[src/rtl/hazard_pkg.sv]
// Shared encodings for the hazard scheduler: writeback source, forward mux selects, FSM states.
// Latency: n/a (types and pure functions only). Backpressure: n/a.
// Holds the register-match helper used by both the forwarding unit and the load-use detector.
package hazard_pkg;

    typedef enum logic [1:0] {
        WB_ALU = 2'b00,
        WB_MEM = 2'b01,
        WB_PC  = 2'b10
    } wb_sel_e;

    localparam logic [1:0] FWD_NONE = 2'b00;
    localparam logic [1:0] FWD_WB   = 2'b01;
    localparam logic [1:0] FWD_MEM  = 2'b10;

    typedef enum logic {
        RUN     = 1'b0,
        LDSTALL = 1'b1
    } hz_state_e;

    // x0 is hardwired zero, so it can never be a producer worth tracking.
    function automatic logic reg_match(input logic [4:0] x, input logic [4:0] y);
        return (x == y) && (x != 5'd0);
    endfunction

    function automatic logic [1:0] fwd_e_sel(input logic       wren_m,
                                             input logic [4:0] rd_m,
                                             input logic       wren_w,
                                             input logic [4:0] rd_w,
                                             input logic [4:0] rs);
        if (wren_m && reg_match(rd_m, rs)) begin
            return FWD_MEM;
        end else if (wren_w && reg_match(rd_w, rs)) begin
            return FWD_WB;
        end
        return FWD_NONE;
    endfunction

endpackage

[src/rtl/hazard_fwd_unit.sv]
// Combinational operand forwarding selects for the decode and execute stages.
// Latency: zero cycles, pure combinational compares. Backpressure: none, no state.
// M beats W for execute operands since M holds the younger result.
module fwd_unit
    import hazard_pkg::*;
(
    input  logic [4:0] rs1_d,
    input  logic [4:0] rs2_d,
    input  logic [4:0] rs1_e,
    input  logic [4:0] rs2_e,
    input  logic [4:0] rd_m,
    input  logic [4:0] rd_w,
    input  logic       rd_wren_m,
    input  logic       rd_wren_w,
    input  logic [1:0] wb_sel_m,
    output logic       fwd_a_d,
    output logic       fwd_b_d,
    output logic [1:0] fwd_a_e,
    output logic [1:0] fwd_b_e
);

    logic m_is_alu;

    // A load in M has no data yet; only ALU/PC results can be bypassed into decode.
    assign m_is_alu = (wb_sel_m != WB_MEM);

    assign fwd_a_d = rd_wren_m && m_is_alu && reg_match(rd_m, rs1_d);
    assign fwd_b_d = rd_wren_m && m_is_alu && reg_match(rd_m, rs2_d);

    assign fwd_a_e = fwd_e_sel(rd_wren_m, rd_m, rd_wren_w, rd_w, rs1_e);
    assign fwd_b_e = fwd_e_sel(rd_wren_m, rd_m, rd_wren_w, rd_w, rs2_e);

endmodule

[src/rtl/hazard_ctrl.sv]
// Pipeline hazard scheduler: load-use stall FSM, mispredict flush, operand forward selects.
// Latency: outputs combinational from state+inputs, take effect at next edge; load-use holds D LOAD_STALL cycles.
// Backpressure: stall_f/stall_d hold upstream regs; HAZARD_PERF_CNT_EN adds saturating stall/flush counters.
module hazard_ctrl
    import hazard_pkg::*;
#(
    parameter int LOAD_STALL = 1,
    parameter int CNT_W      = 32
) (
    input  logic             i_clk,
    input  logic             i_rst_n,
    input  logic             i_insn_vld_d,
    input  logic [4:0]       i_rs1_d,
    input  logic [4:0]       i_rs2_d,
    input  logic [4:0]       i_rs1_e,
    input  logic [4:0]       i_rs2_e,
    input  logic [4:0]       i_rd_e,
    input  logic [4:0]       i_rd_m,
    input  logic [4:0]       i_rd_w,
    input  logic             i_rd_wren_e,
    input  logic             i_rd_wren_m,
    input  logic             i_rd_wren_w,
    input  logic [1:0]       i_wb_sel_e,
    input  logic [1:0]       i_wb_sel_m,
    input  logic             i_mispredict_e,
    output logic             o_stall_f,
    output logic             o_stall_d,
    output logic             o_flush_d,
    output logic             o_flush_e,
    output logic             o_forward_a_d,
    output logic             o_forward_b_d,
    output logic [1:0]       o_forward_a_e,
    output logic [1:0]       o_forward_b_e,
`ifdef HAZARD_PERF_CNT_EN
    output logic [CNT_W-1:0] o_stall_cnt,
    output logic [CNT_W-1:0] o_flush_cnt,
`endif
    output logic             o_busy
);

    localparam int CNT_BITS = (LOAD_STALL > 2) ? $clog2(LOAD_STALL - 1) : 1;
    localparam logic [CNT_BITS-1:0] CNT_INIT =
        (LOAD_STALL > 1) ? CNT_BITS'(LOAD_STALL - 2) : '0;

    if (LOAD_STALL < 1 || CNT_W < 1) begin : g_bad_param
        $error("hazard_ctrl: LOAD_STALL and CNT_W must be >= 1");
    end

    hz_state_e           state, state_nxt;
    logic [CNT_BITS-1:0] cnt, cnt_nxt;
    logic                lu;
    logic                stall, flush_d, flush_e;
    logic                fwd_a_d, fwd_b_d;
    logic [1:0]          fwd_a_e, fwd_b_e;

    fwd_unit u_fwd (
        .rs1_d     (i_rs1_d),
        .rs2_d     (i_rs2_d),
        .rs1_e     (i_rs1_e),
        .rs2_e     (i_rs2_e),
        .rd_m      (i_rd_m),
        .rd_w      (i_rd_w),
        .rd_wren_m (i_rd_wren_m),
        .rd_wren_w (i_rd_wren_w),
        .wb_sel_m  (i_wb_sel_m),
        .fwd_a_d   (fwd_a_d),
        .fwd_b_d   (fwd_b_d),
        .fwd_a_e   (fwd_a_e),
        .fwd_b_e   (fwd_b_e)
    );

    assign lu = i_insn_vld_d && i_rd_wren_e && (i_wb_sel_e == WB_MEM) &&
                (reg_match(i_rd_e, i_rs1_d) || reg_match(i_rd_e, i_rs2_d));

    always_ff @(posedge i_clk or negedge i_rst_n) begin
        if (!i_rst_n) begin
            state <= RUN;
            cnt   <= '0;
        end else begin
            state <= state_nxt;
            cnt   <= cnt_nxt;
        end
    end

    // The first stall cycle is spent in RUN, so LDSTALL only covers the remaining LOAD_STALL-1.
    always_comb begin
        state_nxt = state;
        cnt_nxt   = cnt;
        stall     = 1'b0;
        flush_d   = 1'b0;
        flush_e   = 1'b0;
        unique case (state)
            RUN: begin
                if (i_mispredict_e) begin
                    flush_d = 1'b1;
                    flush_e = 1'b1;
                end else if (lu) begin
                    stall   = 1'b1;
                    flush_e = 1'b1;
                    if (LOAD_STALL > 1) begin
                        state_nxt = LDSTALL;
                        cnt_nxt   = CNT_INIT;
                    end
                end
            end
            LDSTALL: begin
                if (i_mispredict_e) begin
                    flush_d   = 1'b1;
                    flush_e   = 1'b1;
                    state_nxt = RUN;
                    cnt_nxt   = '0;
                end else begin
                    stall   = 1'b1;
                    flush_e = 1'b1;
                    if (cnt == '0) begin
                        state_nxt = RUN;
                    end else begin
                        cnt_nxt = cnt - 1'b1;
                    end
                end
            end
            default: begin
                state_nxt = RUN;
                cnt_nxt   = '0;
            end
        endcase
    end

    // Every output is forced quiet while reset is held, including the combinational forwards.
    assign o_stall_f     = i_rst_n && stall;
    assign o_stall_d     = i_rst_n && stall;
    assign o_flush_d     = i_rst_n && flush_d;
    assign o_flush_e     = i_rst_n && flush_e;
    assign o_busy        = i_rst_n && (state != RUN);
    assign o_forward_a_d = i_rst_n && fwd_a_d;
    assign o_forward_b_d = i_rst_n && fwd_b_d;
    assign o_forward_a_e = i_rst_n ? fwd_a_e : FWD_NONE;
    assign o_forward_b_e = i_rst_n ? fwd_b_e : FWD_NONE;

`ifdef HAZARD_PERF_CNT_EN
    always_ff @(posedge i_clk or negedge i_rst_n) begin
        if (!i_rst_n) begin
            o_stall_cnt <= '0;
            o_flush_cnt <= '0;
        end else begin
            if (stall && !(&o_stall_cnt)) begin
                o_stall_cnt <= o_stall_cnt + 1'b1;
            end
            if (i_mispredict_e && !(&o_flush_cnt)) begin
                o_flush_cnt <= o_flush_cnt + 1'b1;
            end
        end
    end
`endif

endmodule
[config.mk]
export PLATFORM = ihp-sg13g2
export DESIGN_NAME = hazard_ctrl
export DESIGN_NICKNAME = d
export VERILOG_FILES = /design/src/rtl/hazard_pkg.sv /design/src/rtl/hazard_fwd_unit.sv /design/src/rtl/hazard_ctrl.sv
export SDC_FILE = /design/constraint.sdc
export NUM_CORES = 1
export LEC_CHECK = 0
export BUFFER_PORTS_ARGS = -buffer_cell sg13g2_buf_4
export CORE_AREA = 18 18 81 84
export DETAILED_ROUTE_END_ITERATION = 10
export DIE_AREA = 0 0 99 102
export GPL_TIMING_DRIVEN = 0
export PLACE_DENSITY = 0.55
export SLEW_MARGIN = 20
export SYNTH_ARGS = -nofsm -noshare
export SYNTH_HDL_FRONTEND = slang
export SYNTH_SLANG_ARGS = --single-unit
[constraint.sdc]
create_clock -name i_clk -period 1 [get_ports i_clk]
set_input_delay 0.2 -clock i_clk [delete_from_list [all_inputs] [get_ports i_clk]]
set_output_delay 0.2 -clock i_clk [all_outputs]
set_load 0.02 [all_outputs]
==> key figures <==
Place
  • Port buffer count: 55
  • Hpwl dp: 3180 µm
  • RePlAce Congestion: 0.547

STA
  • Pins Over Slew Limit: 0
  • Final period util: 117%
  • RSZ-0062 raised after global routing: yes
  • Slew margin rel.: 93.4%
  • Max-fanout violation count: 0
  • Fin. Hold Viols: 0
  • Fmax: 858 MHz
  • Worst Tran Pin Value: 166 ps
  • Final WS setup: -166 ps
  • Final setup viols: 9
  • Final min period: 1170 ps
  • Final hold slack: 595 ps

Floorplan
  • Core Rows: 17
  • Die ar.: 0.0101 mm²
  • Starting Density: 23.8%
  • Area of the core: 0.00401 mm²
  • Die H: 102 µm
  • Die Wd: 99 µm
  • Tap cells: 0
  • Num ports: 57

Status
  • Outcome: finished, violations left
  • Violations in the final reports: negative setup slack

Logic synthesis
  • Sequential fraction of the synthesis area: 0%
  • Syn_nets: 126
  • Cells after synthesis: 80
  • Synthesis warning total: 1
  • Post-synthesis cell area: 953 µm²
  • Syn_area_per_cell: 11.9 µm²
  • Distinct cells, synth: 17

Flow run
  • Max-cap check violation count: 0

Worst setup path
  • Setup crit start kind: input pin
  • Worst Path Max Fanout: 3
  • Signal arrival time at the worst endpoint: 970 ps
  • Critical Path Sink Type: primary output
  • Crit Path Category: in2out
  • WP data required: 800 ps
  • Crit-path cells: buf_16, or4_1, o21ai_1, buf_2, or3_2, nor4_2, buf_4
  • Critical path's slowest cell: or3_2
  • Slowest cell delay on critical path: 180 ps

Power
  • Power Internal: 0.000207 W
  • Top power group: combinational cells
  • Net Sw Frac: 34.2%
  • Part of the power in registers: 0%
  • P_sw: 0.000108 W
  • Seq. pwr: 0 W
  • LEAKAGE: 140 nW
  • Combinational power: 0.000315 W
  • Final Power: 0.000315 W
  • Logic pwr share: 100.0%
  • Pwr per Cell Area: 144 mW/mm²
  • Worst vdd rail ir drop: 1.23 mV

Cells and area
  • Final #Nets: 192
  • Ratio of cells with drive above 1 in the final layout: 48.6%
  • Clock buffer cells: 0
  • Antenna diode count: 0
  • Commonest non-fill, non-tap cells in the layout: buf_4 (43), xor2_1 (24), xnor2_1 (16)
  • Most common cell after layout, fill and taps aside: buf_4
  • Storage element area: 0 µm²
  • Sequential cell count: 0
  • Area growth from synthesis to layout: 130%

Global routing
  • Largest net degree at the start of global routing: 6
  • First-pass GRT wire length: 5370 µm
  • Total track usage: 4.72%
  • Initial antenna violation count: 0
  • Vias in the first global route: 770
  • GRT overflow: 0

Detailed routing
  • Drt total wl: 3570 µm
  • Routed wl Metal4: 13 µm
  • Wl on Metal2: 2000 µm
  • WL/cell: 24.8 µm
  • DRC Markers: 0
  • Metal3 wire length: 1560 µm
  • TritonRoute pass-1 iters: 4
  • Routed via count: 700
  • Number of routed nets with antenna violations: 0
  • DR vias/cell: 4.86
  • Top sig layer: Metal4
  • Initial drt markers: 41

Worst hold path
  • Hold Crit Class: in2out

Clock network
  • Hold-fix buffers, CTS: 0
layer usage:
metal   track usage, %  vias to the layer above
Metal2            12.1                      297
Metal1               -                      401
Metal4               0                        0
Metal3            7.25                        2
Metal5               0                        -
synthesized netlist by cell type (all sizes together):
| cell type | instances | area (µm²) |
|---|---|---|
| nor4 | 5 | 54.4 |
| xor2 | 24 | 348 |
| nand2 | 1 | 7.26 |
| nand2b | 1 | 9.07 |
| nor2 | 2 | 14.5 |
| inv | 2 | 10.9 |
| and2 | 2 | 18.1 |
| or3 | 1 | 14.5 |
| buf | 2 | 14.5 |
| or4 | 2 | 29.0 |
| nand3 | 8 | 72.6 |
| o21ai | 3 | 27.2 |
| nor3 | 8 | 72.6 |
| xnor2 | 16 | 232 |
| nor2b | 1 | 9.07 |
| tielo | 1 | 7.26 |
| a22oi | 1 | 10.8 |
power groups by stage:
stage	clock network [W]	registers (W)	logic (W)
floorplan	0	0	0.0000997
detailed placement	0	0	0.000250
global placement	0	0	0.000248
CTS	0	0	0.000297
global route	0	0	0.000338
stage by stage:
stage	util, %	setup TNS [ps]	std cells	worst slack [ps]	area, µm²
2_1_floorplan	-	-200	80	-80.7	974
3_3_place_gp	44.2	-1490	135	-250	1770
3_5_place_dp	44.2	-1580	135	-269	1770
4_1_cts	51.4	-1280	140	-196	2060
5_1_grt	54.5	-1500	144	-208	2190
6_report	54.5	-994	144	-166	2190
path summary, 6_finish.rpt:
kind | cells after the start | slack [ps] | from | to
max | 7 | -170 | i_rd_m[0] | o_forward_b_d
min | 3 | 590 | i_mispredict_e | o_stall_d
worst max-delay path: cells and delay by family:
family,cells,cell delay [ps]
buffers and inverters,3,280
AO/OA/AOI/OAI,1,60
AND/OR/NAND/NOR,3,410
area by class of cell:
class                           count  area [µm²]
Inverter                            2        10.9
Fill cell                         228        1820
Timing Repair Buffer               64        1140
Multi-Input combinational cell     75        1010
Buffer                              2        16.3
Tie cell                            1        7.26
kinds of logic after synthesis:
family | share of synthesized area (%)
xor+xnor | 61.0
compound gates | 4.00
buf+inv | 2.67
other cells | 0.762
simple gates | 31.6
what timing repair did:
action | 4_1_cts | 5_1_grt
setup buffers | 5 | 4
resized for setup | 21 | 8
endpoints found under the setup margin | 9 | 9
pin swaps | 20 | 10
cloned | 0 | 0
Power figures use the tool's default switching activity.
